`config.mk`:
```
export PLATFORM = asap7
export DESIGN_NAME = control_barrera
export DESIGN_NICKNAME = d
export VERILOG_FILES = /design/src/rtl/control_barrera_pkg.sv /design/src/rtl/control_barrera_arbitro_rr.sv /design/src/rtl/control_barrera.sv
export SDC_FILE = /design/constraint.sdc
export NUM_CORES = 1
export LEC_CHECK = 0
export BUFFER_PORTS_ARGS = -buffer_cell BUFx4_ASAP7_75t_R
export CAP_MARGIN = 20
export CORE_MARGIN = 0.5
export CORE_UTILIZATION = 45
export CORNER = TC
export DETAILED_ROUTE_END_ITERATION = 8
export PLACE_DENSITY = 0.72
export SYNTH_ARGS = -nofsm -noshare
export SYNTH_HDL_FRONTEND = slang
export SYNTH_SLANG_ARGS = --single-unit
```
`constraint.sdc`:
```
# times in ps, capacitances in fF
create_clock -name clk -period 280 [get_ports clk]
set_input_delay 70 -clock clk [delete_from_list [all_inputs] [get_ports clk]]
set_output_delay 70 -clock clk [all_outputs]
set_load 2 [all_outputs]
```
`src/rtl/control_barrera_pkg.sv`:
```
// Shared types and constants for the parking-gate barrier controller.
package control_barrera_pkg;

  typedef enum logic [1:0] {
    REPOSO   = 2'd0,
    ABRIENDO = 2'd1,
    ABIERTA  = 2'd2,
    CERRANDO = 2'd3
  } estado_t;

  localparam logic DIR_ENTRADA = 1'b0;
  localparam logic DIR_SALIDA  = 1'b1;

  localparam int unsigned ESPACIO_W = 4;

  function automatic int unsigned max2(input int unsigned a, input int unsigned b);
    return (a > b) ? a : b;
  endfunction

endpackage

```
`src/rtl/control_barrera_arbitro_rr.sv`:
```
// Two-requester round-robin arbiter; on a tie the side opposite the last winner wins.
module arbitro_rr
  import control_barrera_pkg::*;
(
  input  logic ent_ok,
  input  logic sal_ok,
  input  logic ultimo,
  input  logic habilitar,
  output logic conceder,
  output logic ganador
);

  always_comb begin
    conceder = habilitar && (ent_ok || sal_ok);
    ganador  = DIR_ENTRADA;
    if (ent_ok && sal_ok) begin
      ganador = ~ultimo;
    end else if (sal_ok) begin
      ganador = DIR_SALIDA;
    end
  end

endmodule

```
`src/rtl/control_barrera.sv`:
```
// Barrier sequencer for a one-lane parking gate: arbitrates entry/exit, drives the
// motor through open/wait/close and emits one count pulse per completed passage.
module control_barrera
  import control_barrera_pkg::*;
#(
  parameter int unsigned CAPACIDAD = 7,
  parameter int unsigned T_MOVER   = 4,
  parameter int unsigned T_ESPERA  = 20
) (
  input  logic                 clk,
  input  logic                 rst_n,
  input  logic                 sensor_entrada,
  input  logic                 sensor_salida,
  input  logic                 paso,
  input  logic [ESPACIO_W-1:0] espacio,
  output logic                 motor_abrir,
  output logic                 motor_cerrar,
  output logic                 entrada,
  output logic                 salida,
  output logic                 lleno,
  output logic                 sentido
);

  localparam int unsigned TIMER_W = $clog2(max2(T_MOVER, T_ESPERA) + 1);

  localparam logic [ESPACIO_W-1:0] CAP_E      = ESPACIO_W'(CAPACIDAD);
  localparam logic [TIMER_W-1:0]   FIN_MOVER  = TIMER_W'(T_MOVER - 1);
  localparam logic [TIMER_W-1:0]   FIN_ESPERA = TIMER_W'(T_ESPERA - 1);
  localparam logic [TIMER_W-1:0]   TIMER_MAX  = '1;

  estado_t            estado_q, estado_d;
  logic [TIMER_W-1:0] timer_q, timer_d, timer_inc;
  logic               contado_q, contado_d;
  logic               ultimo_q, ultimo_d;
  logic               sentido_d;
  logic               paso_q;
  logic               entrada_d, salida_d;
  logic               ent_ok, sal_ok, conceder, ganador;

  // Eligibility only matters while idle; the arbiter is gated to REPOSO.
  assign ent_ok = sensor_entrada && (espacio < CAP_E);
  assign sal_ok = sensor_salida && (espacio != '0);

  arbitro_rr u_arbitro (
    .ent_ok    (ent_ok),
    .sal_ok    (sal_ok),
    .ultimo    (ultimo_q),
    .habilitar (estado_q == REPOSO),
    .conceder  (conceder),
    .ganador   (ganador)
  );

  assign timer_inc = (timer_q == TIMER_MAX) ? timer_q : timer_q + TIMER_W'(1);

  // Next-state and next-output logic.
  always_comb begin
    estado_d  = estado_q;
    timer_d   = timer_q;
    contado_d = contado_q;
    ultimo_d  = ultimo_q;
    sentido_d = sentido;
    entrada_d = 1'b0;
    salida_d  = 1'b0;

    unique case (estado_q)
      REPOSO: begin
        if (conceder) begin
          estado_d  = ABRIENDO;
          timer_d   = '0;
          sentido_d = ganador;
          ultimo_d  = ganador;
        end
      end

      ABRIENDO: begin
        if (timer_q >= FIN_MOVER) begin
          estado_d = ABIERTA;
          timer_d  = '0;
        end else begin
          timer_d = timer_inc;
        end
      end

      ABIERTA: begin
        if (paso && !paso_q && !contado_q) begin
          entrada_d = (sentido == DIR_ENTRADA);
          salida_d  = (sentido == DIR_SALIDA);
          contado_d = 1'b1;
        end else if (contado_q && !paso) begin
          estado_d = CERRANDO;
          timer_d  = '0;
        end else if (!contado_q && !paso && (timer_q >= FIN_ESPERA)) begin
          estado_d = CERRANDO;
          timer_d  = '0;
        end else if (!paso) begin
          timer_d = timer_inc;
        end
      end

      CERRANDO: begin
        // An obstruction reopens for the same grant; contado survives so no recount.
        if (paso) begin
          estado_d = ABRIENDO;
          timer_d  = '0;
        end else if (timer_q >= FIN_MOVER) begin
          estado_d  = REPOSO;
          timer_d   = '0;
          contado_d = 1'b0;
        end else begin
          timer_d = timer_inc;
        end
      end

      default: begin
        estado_d = REPOSO;
        timer_d  = '0;
      end
    endcase
  end

  always_ff @(posedge clk or negedge rst_n) begin
    if (!rst_n) begin
      estado_q     <= REPOSO;
      timer_q      <= '0;
      contado_q    <= 1'b0;
      ultimo_q     <= DIR_SALIDA;
      paso_q       <= 1'b0;
      sentido      <= 1'b0;
      entrada      <= 1'b0;
      salida       <= 1'b0;
      motor_abrir  <= 1'b0;
      motor_cerrar <= 1'b0;
      lleno        <= 1'b0;
    end else begin
      estado_q     <= estado_d;
      timer_q      <= timer_d;
      contado_q    <= contado_d;
      ultimo_q     <= ultimo_d;
      paso_q       <= paso;
      sentido      <= sentido_d;
      entrada      <= entrada_d;
      salida       <= salida_d;
      motor_abrir  <= (estado_d == ABRIENDO);
      motor_cerrar <= (estado_d == CERRANDO);
      lleno        <= (espacio >= CAP_E);
    end
  end

endmodule

```
# ---- Yosys cells after proc, flatten, opt, wreduce, memory -nomap -nowiden
# Index checks and enable logic that the tools add are counted.
dict set report op_classes {
  addsub 1
  n_lt_le_gt_ge 4
  n_eq_ne 12
  mux 27
  n_bitwise 2
  reduce_logical 19
}
# op count
set ops {}
lappend ops {{5-bit 2-to-1 mux} 8}
lappend ops {{5-bit case mux with 4 select lines} 1}
lappend ops {{2-bit 2-to-1 mux} 7}
lappend ops {{2-bit inequality test (second input constant)} 5}
lappend ops {{1-bit logical AND} 9}
lappend ops {{1-bit 2-to-1 mux} 9}
lappend ops {{2-bit case mux with 4 select lines} 1}
lappend ops {{2-bit == test (second input constant)} 3}
lappend ops {{5-bit by 1-bit adder with 5-bit output (second input constant)} 1}
lappend ops {{5-bit == test (second input constant)} 1}
lappend ops {{5-bit by 2-bit greater-or-equal comparator with 1-bit output (second input constant)} 1}
lappend ops {{5-bit greater-or-equal comparator (second input constant)} 1}
lappend ops {{2-bit by 1-bit == test with 1-bit output (second input constant)} 2}
lappend ops {{4-bit by 3-bit greater-or-equal comparator with 1-bit output (second input constant)} 1}
lappend ops {{4-bit by 3-bit < comparator with 1-bit output (second input constant)} 1}
lappend ops {{4-bit inequality test (second input constant)} 1}
lappend ops {{4-bit AND reduction} 1}
lappend ops {{4-bit nonzero test} 1}
lappend ops {{1-bit zero test} 3}
lappend ops {{3-bit AND reduction} 1}
lappend ops {{2-bit zero test} 1}
lappend ops {{1-bit NOT} 2}
lappend ops {{1-bit case mux with 2 select lines} 1}
lappend ops {{2-bit AND reduction} 1}
lappend ops {{other kinds (2)} 2}
dict set report word_totals {
  register_bits 16
  inputBits 9
  out_inout_bits 6
  word_cells 76
}

# ---- Logic depth before layout (Yosys ltp)
# Gate-level depths: netlist (run 1).
dict set report depth {
  ltp_word 8
  ltp_mapped 7
  ltp_nobuf 5
}

# ---- By module
# Synthesis (run 1) repeated with hierarchy kept, for this count alone.
dict set report unflattened {
  hier_cells 91
  area_unflattened_um2 13.035
}
# module n_inst cells_per_inst area_per_inst_um2 seq_area_each_um2
set by_module_without_submodules {}
lappend by_module_without_submodules {control_barrera 1 88 12.758 6.065}
lappend by_module_without_submodules {arbitro_rr 1 3 0.277 0.000}

# ---- Worst setup path before layout (run 1)
# No wires, ideal clock.
dict set report synth_timing {
  path_type {register to register}
  from {register timer_q[0]}
  to {register timer_q[4]}
  setup_time_ps 8.4
  arrival_ps 234.1
  t_required_ps 271.6
  path_slack_ps 37.6
  stages_incl_launch_ff 6
  path_buffers 0
  synth_period_minus_slack_ps 242.4
  cell_sequence {DFFASRHQNx1 > OA211x2 > OR3x1 > AO32x1 > OR2x2 > OA21x2}
}
dict set report synth_via {
  elab_chain_cells 7
  word_cells_on_any_way 15
  classes_between {add/sub: 1; order compare: 2; eq/ne: 2; mux: 8; reduce/logical: 2}
}
# item line
set synth_rtl {}
lappend synth_rtl {{from (decl)} control_barrera.sv:32} ;# logic [TIMER_W-1:0] timer_q, timer_d, timer_inc;
lappend synth_rtl {{from (signal assigned)} control_barrera.sv:136} ;# timer_q <= timer_d;
lappend synth_rtl {{5-bit by 1-bit adder with 5-bit output or 5-bit == test (tied branches)} control_barrera.sv:53} ;# assign timer_inc = (timer_q == TIMER_MAX) ? timer_q : timer_q + TIMER_W'(1);
lappend synth_rtl {{5-bit 2-to-1 mux} control_barrera.sv:53}
lappend synth_rtl {{5-bit 2-to-1 mux} control_barrera.sv:95} ;# end else if (!paso) begin
lappend synth_rtl {{5-bit 2-to-1 mux} control_barrera.sv:92} ;# end else if (!contado_q && !paso && (timer_q >= FIN_ESPERA)) begin
lappend synth_rtl {{5-bit 2-to-1 mux} control_barrera.sv:89} ;# end else if (contado_q && !paso) begin
lappend synth_rtl {{5-bit 2-to-1 mux} control_barrera.sv:85} ;# if (paso && !paso_q && !contado_q) begin
lappend synth_rtl {{5-bit case mux with 4 select lines} control_barrera.sv:65} ;# unique case (estado_q)
# Several ways; a longest one is shown, not always the timed one. The select of a mux whose other input is x is not followed.
# A chain may end at the register's enable or synchronous reset.

# ---- Final worst setup path (run 1)
dict set report layout_timing {
  from {register estado_q[0]}
  to {register timer_q[1]}
}
dict set report layout_via {
  elab_chain_cells 4
  word_cells_on_any_way 10
  classes_between {eq/ne: 6; mux: 1; reduce/logical: 3}
}
# item line
set layout_rtl {}
lappend layout_rtl {{from (decl)} control_barrera.sv:31} ;# estado_t estado_q, estado_d;
lappend layout_rtl {{from (signal assigned)} control_barrera.sv:135} ;# estado_q <= estado_d;
lappend layout_rtl {{2-bit zero test} {control_barrera.sv:48, control_barrera.sv:65}}
lappend layout_rtl {{1-bit logical AND} control_barrera_arbitro_rr.sv:14} ;# conceder = habilitar && (ent_ok || sal_ok);
lappend layout_rtl {{2-bit inequality test (no source line)} n/a}
lappend layout_rtl {{3-bit AND reduction (no source line)} n/a}
# Several ways; a longest one is shown, not always the timed one.

==> impl_metrics.toml, run 1 <==
[sta]
rsz0062_at_grt = "false"
tns_ps = 0
max_freq_mhz = 3930
drv_slew = 0
finalSetupViolCount = 0
fin_crit_sh_pct = 90.9
fin_crit_ps = 254
slew_headroom_pct = 80.8
worstMarginPinSlew_ps = 61.4
hold_viol = 0
skew_ps = 3.08

[worst_setup_path]
ff2ff_path_depth = 6
worstSetupPathType = "register to register"
r2r-start = "estado_q[0]$_DFF_PN0_"
rrSetupSlack_ps = 26
startpoint = "estado_q[0]$_DFF_PN0_"
r2r_end = "timer_q[1]$_DFFE_PN0P_"
crit_required_ps = 305
end_kind = "register"
cp-endpoint = "timer_q[1]$_DFFE_PN0P_"
cp-start-kind = "register"
path_max_fanout = 7
worst_ep_arrival_time_ps = 280

[logic_synthesis]
avgSynthCellArea_um2 = 0.141
synth_top_area_cell = "DFFASRHQNx1"
ys_types = 22
synth_area_um2 = 12.8
netlist_instances = 91
yosys-top-cells-area = "DFFASRHQNx1, OAI21x1, OA21x2"
yosysSeqAreaShare_pct = 47.4
synth_top_cell_area_share_pct = 47.4
ys_ff_latch = 16
ys.warnings.count = 1

[cts]
ctsHoldBuffers = 0
cts_tree = "done"
clk_pin_slew_worst_paths_ps = 26
cts_setup_buffers = 0
numCtsBuffers = 3
clock_sinks = 16
clk_latency_ps = 42
cts_max_path_buffers = 2
cts-resized-gates = 0
htree_levels = 1
root_buffer = "BUFx2"

[layout]
finalInstanceArea_um2 = 16.3
drive_gt1_share_pct = 32.0
fillers = 170
fin_cells = 163
fin_nets = 136
diodes = 0
most-common-layout-cells = "DFFASRHQNx1, TIEHIx1, INVx1, BUFx4"
area_delta_synth_final_pct = 27.6

[global_route]
grt.total_usage_pct = 6.63
grt_overflow = 0
grt_max_degree = 17
grt_pass1_vias = 843
grt_first_pass_wirelength_um = 345

[power_and_ir_drop]
leakage_nw = 10.8
powerDensity_nw_per_um2 = 18500
fin_total_pwr_w = 0.000302
ir_worst_vdd_v = 0.00641

[detailed_routing]
drc = 0
ant_nets = 0
drtPass1Iterations = 2
drt_iter0_drc = 16
viasPerCell = 5.55
routedWlPerCell_um = 1.23
via_count = 904
drt_wl_total_um = 200

[run_status]
status = "complete, no violations"

[hold_path]
hp-class = "primary input to async pin"

[floorplan]
core_area_um2 = 27.1
pin_count = 15
row_count = 19
die_area_um2 = 40.1
die_w_um = 6.33
die_h_um = 6.33
initial_utilization_pct = 47.2

[placement]
placed_area_um2 = 16.1
place_inst = 160
gp_congestion = 0.478
port_buffers = 14
hpwlAfterDp_um = 159

[flow_run]
maxCapViolations = 0
## state kept, by name, indices dropped and copies added, names as in the netlist
signal,count
contado_q,1
entrada,1
estado_q,2
lleno,1
motor_abrir,1
motor_cerrar,1
paso_q,1
salida,1
sentido,1
timer_q,5
ultimo_q,1
## cells in the mapped netlist (all sizes together)
cell,count
BUF,2
OAI21,7
AND4,1
OA21,7
AOI221,1
OR4,1
AO31,1
OR2,5
OR3,6
DFFASRHQN,16
AND3,5
INV,14
AOI22,1
NOR2,3
AND2,5
OA211,1
AO21,6
TIEHI,1
AO32,1
AND5,2
NAND2,5
## through the flow
step	hold slack (ps)	setup WS, ps	util [%]
floorplan	43.3	37.6	-
global placement	56.3	9.24	59.3
detailed placement	56.7	6.65	59.3
CTS	25.3	24.3	60.2
global route	24.4	11.9	60.2
finish	25.5	25.5	60.2
## worst min-delay path by stage
stage	startpoint	depth (start not counted)	end	slack (ps)
final	rst_n	1	lleno$_DFF_PN0_	25
after global routing	rst_n	1	lleno$_DFF_PN0_	24
after CTS	rst_n	1	lleno$_DFF_PN0_	25
after detailed placement	ultimo_q$_DFFE_PN1P_	1	ultimo_q$_DFFE_PN1P_	57
after global placement	ultimo_q$_DFFE_PN1P_	1	ultimo_q$_DFFE_PN1P_	56
after floorplan	rst_n	0	ultimo_q$_DFFE_PN1P_	43
## worst max-delay path, cell delays in order (launching register included)
cell,delay (ps)
DFFASRHQNx1,64
INVx1,33
OR2x2,32
AOI221x1,27
BUFx3,39
OAI21x1,14
AND3x1,26
## logic make-up after synthesis
group,Yosys count,share of synthesized area [%]
other cells,1,0.342
buf+inv,16,6.61
flops,16,47.4
compound gates,25,22.4
simple gates,33,23.2
## power by group
| group | switching [W] | leakage (nW) | internal, W |
|---|---|---|---|
| combinational | 0.0000815 | 8.03 | 0.0000872 |
| sequential | 0.0000170 | 2.59 | 0.0000862 |
| clock | 0.0000191 | 0.205 | 0.0000111 |
| total | 0.000118 | 10.8 | 0.000184 |
## area by class of cell
| class | count | area (µm²) | area share (%) |
|---|---|---|---|
| clock buffers | 3 | 0.219 | 1.34 |
| inverters | 14 | 0.612 | 3.75 |
| multi-input cells | 58 | 5.85 | 35.8 |
| flip-flops and latches | 16 | 6.07 | 37.1 |
| well taps | 38 | 1.11 | 6.79 |
| tie cells | 16 | 0.700 | 4.29 |
| repair buffers | 18 | 1.78 | 10.9 |
## metal layers
metal | share of wire [%] | global-route usage (%) | up-vias | wire length, µm
M7 | 0 | 0 | - | 0
M6 | 0 | 0 | 0 | 0
M5 | 2.5 | 3.29 | 0 | 5
M4 | 6.5 | 1.34 | 8 | 13
M3 | 52 | 12.9 | 51 | 103
M2 | 39 | 15.2 | 484 | 77
M1 | - | - | 361 | -
Note: power is estimated with default switching activity, not from simulation.
==> run 2: changes to the inputs <==
--- a/config.mk
+++ b/config.mk
@@ -11,7 +11,7 @@
 export CORE_UTILIZATION = 45
 export CORNER = TC
 export DETAILED_ROUTE_END_ITERATION = 8
-export PLACE_DENSITY = 0.72
+export PLACE_DENSITY = 0.67
 export SYNTH_ARGS = -nofsm -noshare
 export SYNTH_HDL_FRONTEND = slang
 export SYNTH_SLANG_ARGS = --single-unit
==> impl_metrics.toml, run 2 (same netlist as run 1, synthesis figures left out) <==
[run_status]
status = "complete, no violations"

[detailed_routing]
wl_m2_um = 78
drtPass1Iterations = 2
drc = 0
routedWlPerCell_um = 1.33
dr_wl_m3_um = 112
drt_wl_total_um = 220
wl_m4_um = 17
drt_iter0_drc = 13
viasPerCell = 5.77
ant_nets = 0
via_count = 952

[global_route]
grt.total_usage_pct = 7.45
grt_first_pass_wirelength_um = 386
grt_pass1_vias = 930
grt_max_degree = 17
grt_overflow = 0

[placement]
placed_area_um2 = 16.2
pre_cts_ws_ps = 10.9
port_buffers = 14
gp_congestion = 0.487
hpwlAfterDp_um = 176

[power_and_ir_drop]
leakage_nw = 11.2
ir_worst_vdd_v = 0.00944
powerDensity_nw_per_um2 = 19300

[cts]
clock_sinks = 16
clk_pin_slew_worst_paths_ps = 29
htree_levels = 1
root_buffer = "BUFx2"
ctsHoldBuffers = 0
cts_tree = "done"
cts_setup_buffers = 0
numCtsBuffers = 3
clk_latency_ps = 44
cts_max_path_buffers = 2
cts-resized-gates = 0

[sta]
slew_headroom_pct = 81.7
hold_viol = 0
setup_ws_ps = 28.7
skew_ps = 3.19
finalSetupViolCount = 0
hold_ws_ps = 24.4
fin_crit_ps = 251
drv_slew = 0
fin_crit_sh_pct = 89.7
max_freq_mhz = 3980
worstMarginPinSlew_ps = 58.4
tns_ps = 0
rsz0062_at_grt = "false"

[layout]
drive_gt1_share_pct = 33.1
regArea_um2 = 6.07
finalInstanceArea_um2 = 16.6
area_delta_synth_final_pct = 29.6
registers.top_by_ff_count = "timer_q"
fin_nets = 137
most-common-layout-cells = "DFFASRHQNx1, TIEHIx1, INVx1, BUFx4"
largest_register_ffs = 5
multi_input_area_um2 = 5.85
reg.largest.list = "timer_q (5), estado_q (2)"
fillers = 133
diodes = 0

[worst_setup_path]
worstSetupPathType = "register to register"
crit_required_ps = 308
end_kind = "register"
cp-start-kind = "register"
path_max_fanout = 7
worst_ep_arrival_time_ps = 279

[floorplan]
die_w_um = 6.33
die_area_um2 = 40.1
die_h_um = 6.33
initial_utilization_pct = 47.2
core_area_um2 = 27.1
row_count = 19
pin_count = 15

[hold_path]
hp-class = "primary input to async pin"

[flow_run]
maxCapViolations = 0
==> run 2: changes by cell type in the layout (fill, tap and decap cells not counted), sizes merged <==
cell	delta
BUF	+2
==> run 2: through the flow <==
step / total power [W] / util, % / instances
after detailed placement: 0.000277 / 59.7 / 161
after global routing: 0.000333 / 61.1 / 165
after floorplan: 0.000240 / - / 106
after global placement: 0.000275 / 59.7 / 161
after CTS: 0.000321 / 61.1 / 165
final: 0.000320 / 61.1 / 165
==> run 2: critical path, cell delays in order (launching register included) <==
cell and delay (ps):
DFFASRHQNx1 72, BUFx3 32, INVx1 20, OA21x2 25, AO32x1 34, OR2x2 28, AND3x1 25
==> run 2: final cells by class <==
class / instances / share of cell area (%)
Sequential cell: 16 / 36.6
Timing Repair Buffer: 19 / 11.2
Clock buffer: 4 / 2.37
Tap cell: 38 / 6.68
Tie cell: 16 / 4.22
Inverter: 14 / 3.69
Multi-Input combinational cell: 58 / 35.2
==> run 2: report_power, final <==
group          total [W]  switching (W)  leakage (nW)  internal, W
logic           0.000172      0.0000826          8.17    0.0000891
clock network  0.0000449      0.0000219         0.443    0.0000230
registers       0.000103      0.0000173          2.59    0.0000861
total           0.000320       0.000122          11.2     0.000198
==> run 2: path summary, 6_finish.rpt <==
path / from / to / slack, ps / cells after the start
hold reg to reg: ultimo_q$_DFFE_PN1P_ / ultimo_q$_DFFE_PN1P_ / 57 / 1
setup reg to reg: estado_q[1]$_DFF_PN0_ / timer_q[1]$_DFFE_PN0P_ / 29 / 6
min in group clk: paso / paso_q$_DFF_PN0_ / 36 / 1
hold / removal: rst_n / sentido$_DFFE_PN0P_ / 24 / 1
setup / recovery: estado_q[1]$_DFF_PN0_ / timer_q[1]$_DFFE_PN0P_ / 29 / 6
max in group asynchronous: rst_n / ultimo_q$_DFFE_PN1P_ / 223 / 1
==> run 2: layer usage <==
| metal | global-route usage (%) | share of wire (%) | up-vias |
|---|---|---|---|
| M1 | - | - | 364 |
| M7 | 0 | 0 | - |
| M5 | 3.51 | 4.5 | 0 |
| M2 | 16.7 | 35 | 516 |
| M4 | 1.76 | 7.7 | 14 |
| M6 | 0 | 0 | 0 |
| M3 | 14.8 | 51 | 58 |
==> run 3: changes to the inputs <==
==> constraint.sdc (replaced) <==
# times in ps, capacitances in fF
create_clock -name clk -period 320 [get_ports clk]
set_input_delay 80 -clock clk [delete_from_list [all_inputs] [get_ports clk]]
set_output_delay 80 -clock clk [all_outputs]
set_load 2 [all_outputs]
==> impl_metrics.toml, run 3 (same netlist as run 1, synthesis figures left out) <==
[layout]
area_delta_synth_final_pct = 26.9
fillers = 164
regArea_um2 = 6.07
diodes = 0
multi_input_area_um2 = 5.85
fin_nets = 133
largest_register_ffs = 5
reg.largest.list = "timer_q (5), estado_q (2)"
finalInstanceArea_um2 = 16.2
drive_gt1_share_pct = 30.9
registers.top_by_ff_count = "timer_q"
most-common-layout-cells = "DFFASRHQNx1, TIEHIx1, INVx1, BUFx4"

[sta]
drv_slew = 0
slew_headroom_pct = 76.7
worstMarginPinSlew_ps = 74.5
fin_crit_sh_pct = 83.6
skew_ps = 3.67
rsz0062_at_grt = "false"
max_freq_mhz = 3740
tns_ps = 0
setup_ws_ps = 52.4
hold_viol = 0
fin_crit_ps = 268
finalSetupViolCount = 0

[placement]
placed_area_um2 = 15.8
pre_cts_ws_ps = 29.3
port_buffers = 14
hpwlAfterDp_um = 169
gp_congestion = 0.482

[floorplan]
die_h_um = 6.33
die_w_um = 6.33
die_area_um2 = 40.1
pin_count = 15
core_area_um2 = 27.1
initial_utilization_pct = 47.2
row_count = 19

[cts]
root_buffer = "BUFx2"
cts_setup_buffers = 0
clk_pin_slew_worst_paths_ps = 28
numCtsBuffers = 3
cts_tree = "done"
clock_sinks = 16
cts-resized-gates = 0
ctsHoldBuffers = 0
htree_levels = 1
clk_latency_ps = 43
cts_max_path_buffers = 2

[worst_setup_path]
crit_required_ps = 347
r2r-start = "estado_q[0]$_DFF_PN0_"
worst_ep_arrival_time_ps = 295
rrSetupSlack_ps = 52
cp-start-kind = "register"
path_max_fanout = 8
ff2ff_path_depth = 6
worstSetupPathType = "register to register"
r2r_end = "timer_q[3]$_DFFE_PN0P_"
end_kind = "register"

[power_and_ir_drop]
intPower_w = 0.000165
powerDensity_nw_per_um2 = 16500
pwr-share-comb_pct = 49.4
ir_worst_vdd_v = 0.00665
swShare_pct = 38.4
p_seq_share_pct = 36.3
pwr-share-clk_pct = 14.3
power_switching_w = 0.000103
leakage_nw = 10.7

[detailed_routing]
drt_wl_total_um = 209
via_count = 900
ant_nets = 0
routedWlPerCell_um = 1.30
drt_iter0_drc = 18
wl_m2_um = 77
drc = 0
viasPerCell = 5.59
top_layer = "M5"
drtPass1Iterations = 2
dr_wl_m3_um = 113
wl_m4_um = 12

[global_route]
grt_first_pass_wirelength_um = 368
grt.total_usage_pct = 7.14
grt_max_degree = 17
grt_overflow = 0
grt_pass1_vias = 849

[flow_run]
maxCapViolations = 0

[hold_path]
hp-class = "primary input to async pin"

[run_status]
status = "complete, no violations"
-- run 3: cell types whose count changed in the layout (fill, tap and decap cells not counted), sizes merged --
cell	change
BUF	-4
-- run 3: critical path, cell delays in order, from the launching register on --
cell and delay, ps:
DFFASRHQNx1 82, INVx1 40, OR2x2 32, AOI221x1 18, BUFx3 39, OAI21x1 16, OA21x2 23
-- run 3: cell type report --
| cell class | instances | area share [%] |
|---|---|---|
| clock buffers | 4 | 2.42 |
| inverters | 14 | 3.77 |
| multi-input cells | 58 | 36.0 |
| flip-flops and latches | 16 | 37.3 |
| well taps | 38 | 6.82 |
| tie cells | 16 | 4.31 |
| repair buffers | 15 | 9.34 |
-- run 3: worst max-delay path by stage --
stage	start	end	slack, ps	depth (start not counted)
6_report	estado_q[0]$_DFF_PN0_	timer_q[3]$_DFFE_PN0P_	52	6
5_1_grt	estado_q[0]$_DFF_PN0_	timer_q[1]$_DFFE_PN0P_	40	6
4_1_cts	estado_q[0]$_DFF_PN0_	timer_q[3]$_DFFE_PN0P_	52	6
3_5_place_dp	espacio[3]	timer_q[2]$_DFFE_PN0P_	29	7
3_3_place_gp	espacio[3]	timer_q[2]$_DFFE_PN0P_	35	7
2_1_floorplan	espacio[3]	timer_q[1]$_DFFE_PN0P_	68	6
-- run 3: stage by stage --
step	total power (W)	util (%)	hold slack [ps]	instances
after global routing	0.000280	59.8	33.9	161
final	0.000269	59.8	35.5	161
after detailed placement	0.000233	58.4	56.3	157
after CTS	0.000270	59.8	35.5	161
after global placement	0.000231	58.4	56.5	157
after floorplan	0.000210	-	53.3	106
-- run 3: power groups by stage --
stage | combinational [W] | sequential [W] | clock (W)
floorplan | 0.000117 | 0.0000924 | 0
global placement | 0.000132 | 0.0000989 | 0
detailed placement | 0.000133 | 0.0000995 | 0
CTS | 0.000134 | 0.0000978 | 0.0000390
global route | 0.000140 | 0.0000992 | 0.0000406
finish | 0.000133 | 0.0000976 | 0.0000384
-- run 3: per-layer routing --
| metal | track usage [%] | vias to the layer above |
|---|---|---|
| M1 | - | 356 |
| M2 | 16.1 | 489 |
| M3 | 14.3 | 41 |
| M4 | 2.17 | 14 |
| M5 | 2.44 | 0 |
| M6 | 0 | 0 |
| M7 | 0 | - |
